File: src/rtl/fixed_point_division_pkg.sv
// rtl/fixed_point_division_pkg.sv - shared constants and FSM state type for the fixed-point divider
// Holds the default operand format, the iteration count and the controller state encoding.
package fixed_point_division_pkg;

  localparam int WIDTH = 10;             // operand and quotient width
  localparam int FRAC  = 4;              // fractional bits (unsigned Q6.4)
  localparam int ITER  = WIDTH + FRAC;   // iterations = extended dividend width
  localparam int CNT_W = $clog2(ITER);   // iteration counter width

  typedef enum logic [1:0] {
    LOAD    = 2'd0,
    INIT    = 2'd1,
    COMPUTE = 2'd2,
    DONE    = 2'd3
  } state_t;

endpackage

File: src/rtl/fixed_point_division_if.sv
// rtl/fixed_point_division_if.sv - operand-load handshake and result bus of the divider
// master: drives loading_done, start, ld_a, ld_b, A, B; observes Q, ov, gT, dvz, CO_CNT.
// slave : the divider side of the same signals.
interface fixed_point_division_if;
  import fixed_point_division_pkg::*;

  logic             loading_done;
  logic             start;
  logic             ld_a;
  logic             ld_b;
  logic [WIDTH-1:0] A;
  logic [WIDTH-1:0] B;
  logic [WIDTH-1:0] Q;
  logic             ov;
  logic             gT;
  logic             dvz;
  logic             CO_CNT;

  modport master (
    output loading_done, start, ld_a, ld_b, A, B,
    input  Q, ov, gT, dvz, CO_CNT
  );

  modport slave (
    input  loading_done, start, ld_a, ld_b, A, B,
    output Q, ov, gT, dvz, CO_CNT
  );

endinterface

File: src/rtl/fpd_datapath.sv
// rtl/fpd_datapath.sv - restoring shift/subtract datapath of the fixed-point divider
// Ports: clk, rst (sync, active-high); ld_a/ld_b load enables; init clears the
// iteration state; computing advances one iteration per cycle; a_in/b_in operands;
// gt comparator status; last marks the final iteration; b_zero divisor is zero;
// qs_next is the quotient shift register including the bit decided this cycle.
module fpd_datapath
  import fixed_point_division_pkg::*;
(
  input  logic             clk,
  input  logic             rst,
  input  logic             ld_a,
  input  logic             ld_b,
  input  logic             init,
  input  logic             computing,
  input  logic [WIDTH-1:0] a_in,
  input  logic [WIDTH-1:0] b_in,
  output logic             gt,
  output logic             last,
  output logic             b_zero,
  output logic [ITER-1:0]  qs_next
);

  logic [WIDTH-1:0] a_reg;
  logic [WIDTH-1:0] b_reg;
  logic [ITER-1:0]  n_reg;
  logic [WIDTH:0]   r_reg;
  logic [ITER-1:0]  qs_reg;
  logic [CNT_W-1:0] cnt;

  logic [WIDTH:0]   trial;
  logic             trial_ge;

  // The remainder is always below the divisor, so its low WIDTH bits plus the
  // next dividend bit form the full trial value.
  assign trial    = {r_reg[WIDTH-1:0], n_reg[ITER-1]};
  assign trial_ge = (trial >= {1'b0, b_reg});
  assign gt       = computing & trial_ge;
  assign qs_next  = {qs_reg[ITER-2:0], trial_ge};
  assign last     = (cnt == CNT_W'(ITER - 1));
  assign b_zero   = (b_reg == '0);

  always_ff @(posedge clk) begin
    if (rst) begin
      a_reg  <= '0;
      b_reg  <= '0;
      n_reg  <= '0;
      r_reg  <= '0;
      qs_reg <= '0;
      cnt    <= '0;
    end else begin
      if (ld_a) a_reg <= a_in;
      if (ld_b) b_reg <= b_in;
      if (init) begin
        n_reg  <= {a_reg, {FRAC{1'b0}}};
        r_reg  <= '0;
        qs_reg <= '0;
        cnt    <= '0;
      end else if (computing) begin
        n_reg  <= {n_reg[ITER-2:0], 1'b0};
        r_reg  <= trial_ge ? (trial - {1'b0, b_reg}) : trial;
        qs_reg <= qs_next;
        cnt    <= cnt + 1'b1;
      end
    end
  end

endmodule

File: src/rtl/fixed_point_division.sv
// rtl/fixed_point_division.sv - sequential unsigned Q6.4 divider, FSM controller and result registers
// Ports: clk, rst (sync, active-high); bus (slave) carries loading_done, start,
// ld_a, ld_b, A, B in and Q, ov, gT, dvz, CO_CNT out.
module fixed_point_division
  import fixed_point_division_pkg::*;
(
  input  logic                  clk,
  input  logic                  rst,
  fixed_point_division_if.slave bus
);

  state_t           state;
  logic [WIDTH-1:0] q_r;
  logic             ov_r;
  logic             dvz_r;
  logic             co_r;

  logic             gt;
  logic             last;
  logic             b_zero;
  logic [ITER-1:0]  qs_next;

  fpd_datapath u_datapath (
    .clk       (clk),
    .rst       (rst),
    .ld_a      (bus.ld_a & (state == LOAD)),
    .ld_b      (bus.ld_b & (state == LOAD)),
    .init      (state == INIT),
    .computing (state == COMPUTE),
    .a_in      (bus.A),
    .b_in      (bus.B),
    .gt        (gt),
    .last      (last),
    .b_zero    (b_zero),
    .qs_next   (qs_next)
  );

  always_ff @(posedge clk) begin
    if (rst) begin
      state <= LOAD;
      q_r   <= '0;
      ov_r  <= 1'b0;
      dvz_r <= 1'b0;
      co_r  <= 1'b0;
    end else begin
      case (state)
        LOAD: begin
          if (bus.loading_done) state <= INIT;
        end
        INIT: begin
          if (b_zero) begin
            q_r   <= '1;
            ov_r  <= 1'b1;
            dvz_r <= 1'b1;
            co_r  <= 1'b1;
            state <= DONE;
          end else begin
            state <= COMPUTE;
          end
        end
        COMPUTE: begin
          // Result is taken from qs_next so the last decided bit is included.
          if (last) begin
            co_r  <= 1'b1;
            state <= DONE;
            if (|qs_next[ITER-1:WIDTH]) begin
              q_r  <= '1;
              ov_r <= 1'b1;
            end else begin
              q_r  <= qs_next[WIDTH-1:0];
              ov_r <= 1'b0;
            end
          end
        end
        DONE: begin
          // Q is deliberately kept so the last result stays readable.
          if (bus.start) begin
            co_r  <= 1'b0;
            ov_r  <= 1'b0;
            dvz_r <= 1'b0;
            state <= LOAD;
          end
        end
        default: state <= LOAD;
      endcase
    end
  end

  assign bus.Q      = q_r;
  assign bus.ov     = ov_r;
  assign bus.dvz    = dvz_r;
  assign bus.CO_CNT = co_r;
  assign bus.gT     = gt;

endmodule

File: src/flat_wrapper.sv
// flat-port wrapper written by rule: the top's interface ports become plain ports
module fixed_point_division_flat import fixed_point_division_pkg::*;
  (clk, rst, bus_loading_done, bus_start, bus_ld_a, bus_ld_b, bus_A, bus_B, bus_Q, bus_ov, bus_gT, bus_dvz, bus_CO_CNT);
  fixed_point_division_if bus_i ();
  input  logic clk;
  input  logic rst;
  input wire logic [$bits(bus_i.loading_done)-1:0] bus_loading_done;
  input wire logic [$bits(bus_i.start)-1:0] bus_start;
  input wire logic [$bits(bus_i.ld_a)-1:0] bus_ld_a;
  input wire logic [$bits(bus_i.ld_b)-1:0] bus_ld_b;
  input wire logic [$bits(bus_i.A)-1:0] bus_A;
  input wire logic [$bits(bus_i.B)-1:0] bus_B;
  output wire logic [$bits(bus_i.Q)-1:0] bus_Q;
  output wire logic [$bits(bus_i.ov)-1:0] bus_ov;
  output wire logic [$bits(bus_i.gT)-1:0] bus_gT;
  output wire logic [$bits(bus_i.dvz)-1:0] bus_dvz;
  output wire logic [$bits(bus_i.CO_CNT)-1:0] bus_CO_CNT;
  assign bus_i.loading_done = bus_loading_done;
  assign bus_i.start = bus_start;
  assign bus_i.ld_a = bus_ld_a;
  assign bus_i.ld_b = bus_ld_b;
  assign bus_i.A = bus_A;
  assign bus_i.B = bus_B;
  assign bus_Q = bus_i.Q;
  assign bus_ov = bus_i.ov;
  assign bus_gT = bus_i.gT;
  assign bus_dvz = bus_i.dvz;
  assign bus_CO_CNT = bus_i.CO_CNT;
  fixed_point_division u_core (.clk(clk), .rst(rst), .bus(bus_i));
endmodule
File: config.mk
export PLATFORM = ihp-sg13g2
export DESIGN_NAME = fixed_point_division_flat
export DESIGN_NICKNAME = d
export VERILOG_FILES = /design/src/rtl/fixed_point_division_pkg.sv /design/src/rtl/fixed_point_division_if.sv /design/src/rtl/fpd_datapath.sv /design/src/rtl/fixed_point_division.sv /design/src/flat_wrapper.sv
export SDC_FILE = /design/constraint.sdc
export NUM_CORES = 1
export LEC_CHECK = 0
export BUFFER_PORTS_ARGS = -buffer_cell sg13g2_buf_4
export CORE_ASPECT_RATIO = 0.5
export CORE_MARGIN = 24
export CORE_UTILIZATION = 33
export DETAILED_ROUTE_END_ITERATION = 10
export PLACE_DENSITY_LB_ADDON = 0.12
export SYNTH_ARGS = -nofsm -noshare
export SYNTH_HDL_FRONTEND = slang
export SYNTH_SLANG_ARGS = --single-unit
File: constraint.sdc
create_clock -name clk -period 2 [get_ports clk]
set_clock_uncertainty 0.15 [all_clocks]
set_input_delay 0.4 -clock clk [delete_from_list [all_inputs] [get_ports clk]]
set_output_delay 0.4 -clock clk [all_outputs]
set_load 0.02 [all_outputs]
==> results of run 1 <==
-- final cells by class --
| cell class | count | area [sq um] | area share, % |
|---|---|---|---|
| Sequential cell | 72 | 3540 | 40.0 |
| Multi-Input combinational cell | 312 | 2880 | 32.6 |
| Timing Repair Buffer | 79 | 885 | 10.0 |
| Clock buffer | 17 | 749 | 8.48 |
| Tie cell | 72 | 523 | 5.91 |
| Inverter | 40 | 218 | 2.46 |
| Clock inverter | 8 | 43.5 | 0.493 |
-- logic make-up after synthesis --
kind of cell | after synthesis | share of synthesized area (%)
AOI/OAI and AO/OA | 121 | 17.3
xor gates and xnor gates | 17 | 3.61
buffers and inverters | 65 | 6.32
DFF | 72 | 51.6
muxes | 2 | 0.823
other | 1 | 0.106
and+or+nand+nor | 172 | 20.2
-- how the worst min path moves through the flow --
stage                                          endpoint  slack, ns
2_1_floorplan   u_core.u_datapath.a_reg[8]$_SDFFE_PP0P_       0.13
3_3_place_gp    u_core.u_datapath.a_reg[6]$_SDFFE_PP0P_       0.14
3_5_place_dp    u_core.u_datapath.a_reg[0]$_SDFFE_PP0P_       0.14
4_1_cts        u_core.u_datapath.n_reg[13]$_SDFFE_PP0P_       0.10
5_1_grt        u_core.u_datapath.n_reg[13]$_SDFFE_PP0P_        0.1
6_report       u_core.u_datapath.n_reg[13]$_SDFFE_PP0P_       0.11
-- Yosys cell counts (all sizes together) --
master	number	area [sq um]
nand2	91	664
nor2	31	225
inv	40	218
and3	2	25.4
and2	5	45.4
nand2b	12	109
dfrbpq	72	3530
nor4	3	32.7
a221oi	11	160
a21o	4	50.8
nand3	7	63.5
and4	1	14.5
mux4	1	38.1
nand3b	2	25.4
or2	1	9.07
xnor2	10	145
buf	25	214
nor3	2	18.1
o21ai	24	218
or4	1	14.5
tiehi	1	7.26
xor2	7	102
nor2b	9	81.6
a21oi	79	722
nand4	4	43.5
or3	1	12.7
a22oi	3	32.5
mux2	1	18.1
-- worst max-delay path, stage by stage, from the launching register on --
cell and delay (ns):
dfrbpq_2 0.22, inv_1 0.07, o21ai_1 0.13, a22oi_1 0.10, a21o_1 0.14, nand4_1 0.05
nand3_1 0.14, a21oi_2 0.09, and2_2 0.12, buf_8 0.08
-- per-stage QoR --
step,instances,instance area [sq um],power [mW]
after global placement,567,7960,2.63
final,600,8840,4.35
after CTS,597,8790,4.38
after floorplan,521,7350,2.47
after detailed placement,567,7960,2.63
after global routing,600,8840,4.53
-- power by group --
part           switching, mW  internal (mW)
sequential            0.0507           2.06
clock                  0.506           1.21
combinational          0.284          0.234
-- what timing repair did --
action | CTS | global route
setup buffers | 5 | 3
gates cloned | 0 | 0
pin swaps | 3 | 3
gates resized for setup | 3 | 7
endpoints found under the setup margin | 1 | 1
-- routing by layer --
metal / GRT usage, % / vias up
Metal2: 10.7 / 1362
Metal5: 0 / -
Metal4: 0 / 0
Metal1: - / 1775
Metal3: 8.14 / 14
-- layout by cell type, fill, tap and decap left out, types with 7 or more instances in the layout --
master / n
nand3_1: 7
a21oi_1: 77
buf_4: 38
inv_1: 48
nor2b_1: 7
nor2_1: 31
buf_16: 16
xor2_1: 7
nand2_1: 90
a221oi_1: 11
xnor2_1: 10
nand2b_1: 12
tiehi: 72
buf_1: 37
dfrbpq_1: 67
o21ai_1: 24
==> out/metrics.cfg, run 1 <==
[run_status]
status=finished with violations
violations=max-fanout violations

[detailed_routing]
drt_iter0_markers=132
wl_metal3_mm=5.77
antenna_left=0
dr_wl_metal4_um=63
viasPerCell=5.25
vias=3151
routedWlPerCell_um=20.4
wirelength_mm=12.3
dr.max_layer_used=Metal4
metal2_length_mm=6.42
drt-pass1-iter-count=4
drc=0

[synth]
seq_area_frac_synth_pct=51.6
ys_types=33
syn_area_per_cell_sq_um=15.2
synth-seq-cells=72
syn_inst=450
synth_area_sq_um=6840
synth_warnings=1

[clocking]
hold_buffers=0
cts_tree=built
cts_max_level=4
cts_buffers=17
root_buffer=buf_8
clockBufferDepth=2
clk_latency_ns=0.29
clkSlewWorstSetupHoldPaths_ns=0.03
cts.sinks=72

[setup_path]
reg2reg_from=u_core.u_datapath.r_reg[0]$_SDFFE_PP0P_
rr_endpoint=u_core.u_datapath.r_reg[7]$_SDFFE_PP0P_
critPathMaxFanout=7
rrSetupSlack_ns=0.23
cp-endpoint=bus_gT
crit_path_start_kind=flop
critical_path_class=flop to output port
cp.arrival_ns=1.43
required_ns=1.45
cp-startpoint=u_core.u_datapath.r_reg[0]$_SDFFE_PP0P_
crit_path_end_kind=output port
r2r_cells=13

[timing]
worst_pin_slew_ns=0.236
drv_fanout=1
hold_slack_ns=0.110
final_hold_viol_count=0
min_period_ns=1.98
setup_viol=0
slew_headroom_pct=90.6
rsz0062_at_grt=yes
tns_ns=0
finalMaxSlewViolations=0
timing.final.crit_share_pct=98.9
setup_slack_ns=0.0225
fmax_mhz=506

[floorplan]
num_io_pins=40
die_h_um=150
tap_cells=0
rows=26
dieArea_sq_um=37700
initial_core_util_pct=34.2
chipWidth_um=252
core_area_sq_um=20000

[placed_design]
dp_slack_ns=0.129
gp_congestion=0.466
dp_hpwl_mm=9.45
io_buffers=39

[global_route]
overflow=0
grt_usage_pct=4.63
grt_pass1_vias=3339
grt_max_degree=17
antenna_found_initial=0
grt_pass1_wl_mm=20.0

[cells_and_area]
drive_gt1_share_pct=11.7
synthToLayoutAreaGrowth_pct=29.3
n_antenna_cell=0
fin_nets=620
nFillCells=1233
fin_util_pct=44.2
largest_reg_flops=13

[min_path]
hp-start=rst
holdCritPathClass=primary input to flop
holdPathStages=2

[power_and_ir_drop]
vdd_ir_drop_max_v=0.0151
p_leak_nw=741
p_per_area_nw_per_um2=492

[job]
drv_cap=0

Power figures use the tool's default switching activity.
==> run 2: changes to the inputs <==
--- a/config.mk
+++ b/config.mk
@@ -10,7 +10,9 @@
 export CORE_MARGIN = 24
 export CORE_UTILIZATION = 33
 export DETAILED_ROUTE_END_ITERATION = 10
+export GPL_ROUTABILITY_DRIVEN = 0
 export PLACE_DENSITY_LB_ADDON = 0.12
+export SETUP_SLACK_MARGIN = 0.4
 export SYNTH_ARGS = -nofsm -noshare
 export SYNTH_HDL_FRONTEND = slang
 export SYNTH_SLANG_ARGS = --single-unit
==> run 2 against run 1 <==
The run ends with max-fanout violations, negative setup slack unresolved. Combinational power increased by 33%. First-iteration DRC count increased by 11%. Non-clock buffer count increased by 29. Wire length increased by 5.9%. Clock power increased by 4%. Global-route usage increased by 0.15 points. Largest cell class unchanged. Count of clock-buffer cells in the layout increased by 6. Critical path type unchanged. Power increased by 5.2%. Sequential power about the same. Cell count increased by 5.8%. Final area increased by 4.7%.
==> out/metrics.cfg, run 2 (synthesis gave the netlist of run 1 again) <==
[min_path]
holdCritPathClass=primary input to flop

[cells_and_area]
synthToLayoutAreaGrowth_pct=35.4
layout_common_cells=nand2_1, a21oi_1, tiehi
mostFrequentLayoutCell=nand2_1
n_antenna_cell=0  ; unchanged
final_cells=635  ; +5.8%
design_area_sq_um=9250  ; +4.7%
multi_input_area_sq_um=2930  ; +1.4%
regArea_sq_um=3540  ; +0.21%
fin_nets=649  ; +4.7%
nFillCells=1213  ; -1.6%
drive_gt1_share_pct=14.6  ; +3.0 points
largest_reg_flops=13  ; unchanged

[clocking]
clkSlewWorstSetupHoldPaths_ns=0.03  ; about the same
clockBufferDepth=2  ; unchanged
hold_buffers=0  ; unchanged
root_buffer=buf_8
cts_max_level=4  ; unchanged
cts_buffers=17  ; unchanged
clk_latency_ns=0.30  ; about the same
cts_tree=built
cts.sinks=72  ; unchanged

[timing]
tns_ns=-0.241  ; -0.241 ns
finalMaxSlewViolations=0  ; unchanged
setup_slack_ns=-0.107  ; -0.129 ns
min_period_ns=2.11  ; +0.129 ns
setup_viol=4  ; +4
final_hold_viol_count=0  ; unchanged
fmax_mhz=475  ; -6.1%
timing.final.crit_share_pct=105  ; +6.5 points
rsz0062_at_grt=yes
slew_headroom_pct=86.5  ; -4.1 points
drv_fanout=1  ; unchanged
worst_pin_slew_ns=0.339  ; +0.103 ns

[detailed_routing]
drc=0  ; unchanged
viasPerCell=5.25  ; about the same
antenna_left=0  ; unchanged
wirelength_mm=13.0  ; +5.9%
drt-pass1-iter-count=4  ; unchanged
routedWlPerCell_um=20.4  ; about the same
drt_iter0_markers=147  ; +11%
vias=3335  ; +5.8%

[global_route]
antenna_found_initial=0  ; unchanged
grt_max_degree=17  ; unchanged
grt_pass1_wl_mm=20.6  ; +3.0%
grt_usage_pct=4.78  ; +0.15 points
grt_pass1_vias=3377  ; +1.1%
overflow=0  ; unchanged

[placed_design]
io_buffers=39  ; unchanged
dp_slack_ns=0.142  ; +0.0128 ns
dpl_cell_area_sq_um=7970  ; +0.14%
placed_cells=570  ; +0.53%
dp_hpwl_mm=9.44  ; -0.12%

[floorplan]
rows=26  ; unchanged
tap_cells=0  ; unchanged
core_area_sq_um=20000  ; unchanged
initial_core_util_pct=34.2  ; unchanged
dieArea_sq_um=37700  ; unchanged
num_io_pins=40  ; unchanged
chipWidth_um=252  ; unchanged
die_h_um=150  ; unchanged

[setup_path]
cp.arrival_ns=1.56  ; +0.13 ns
required_ns=1.45  ; about the same
crit_chain=nor2b_2 > o21ai_1 > a22oi_1 > a21o_1 > nand4_1 > nand3_1 > buf_2 > a21oi_2 > and2_2 > buf_8
max_stage_delay_ns=0.18  ; -0.04 ns
rrSetupSlack_ns=-0.06  ; -0.29 ns
crit_path_start_kind=flop
crit_path_end_kind=output port
critPathMaxFanout=3  ; -4
cp_slowest_cell=dfrbpq_2
critical_path_class=flop to output port

[power_and_ir_drop]
vdd_ir_drop_max_v=0.00675  ; -55%
p_total_mw=4.57  ; +5.2%
p_per_area_nw_per_um2=494  ; +0.53%
p_leak_nw=721  ; -2.7%

[job]
drv_cap=0  ; unchanged

[run_status]
status=finished with violations
violations=max-fanout violations, negative setup slack

-- run 2: layout make-up --
type / instances / area share, %
Clock inverter: 8 / 0.471
Tie cell: 72 / 5.65
Sequential cell: 72 / 38.3
Inverter: 40 / 2.37
Multi-Input combinational cell: 312 / 31.6
Clock buffer: 23 / 8.57
Timing Repair Buffer: 108 / 13.0
-- run 2: repair_timing --
| item | CTS | global route |
|---|---|---|
| setup buffers | 29 | 5 |
| pin swaps | 9 | 8 |
| resized for setup | 15 | 23 |
| endpoints found under the setup margin | 11 | 22 |
| gates cloned | 0 | 0 |
-- run 2: final timing paths --
path / from / to / cells past startpoint
max: u_core.u_datapath.b_reg[0]$_SDFFE_PP0P_ / bus_gT / 10
min: rst / u_core.bus.CO_CNT$_SDFFE_PP0P_ / 2
min reg2reg: u_core.u_datapath.a_reg[1]$_SDFFE_PP0P_ / u_core.u_datapath.a_reg[1]$_SDFFE_PP0P_ / 2
max reg2reg: u_core.u_datapath.b_reg[0]$_SDFFE_PP0P_ / u_core.u_datapath.r_reg[2]$_SDFFE_PP0P_ / 21
-- run 2: metal layers --
metal | vias up | wire, um | global-route usage, %
Metal2 | 1457 | 6940 | 11.7
Metal3 | 38 | 5870 | 7.90
Metal1 | 1836 | - | -
Metal4 | 4 | 150 | 0
Metal5 | - | 11 | 0
-- run 2: power breakdown --
part	switching, mW	internal [mW]
Combinational	0.336	0.352
Clock	0.531	1.24
Sequential	0.0474	2.06
Total	0.915	3.66
-- run 2: worst max-delay path: cells and delay by family (launching register included) --
family,cells,cell delay (ns)
DFF,1,0.18
AOI/OAI and AO/OA,4,0.48
and+or+nand+nor,4,0.41
buffers and inverters,2,0.19
-- run 2: through the flow --
stage          hold WS [ns]  utilization (%)
3_5_place_dp          0.141             39.8
2_1_floorplan         0.127                -
5_1_grt               0.102             46.3
6_report              0.120             46.3
4_1_cts              0.0991             45.3
3_3_place_gp          0.137             39.8
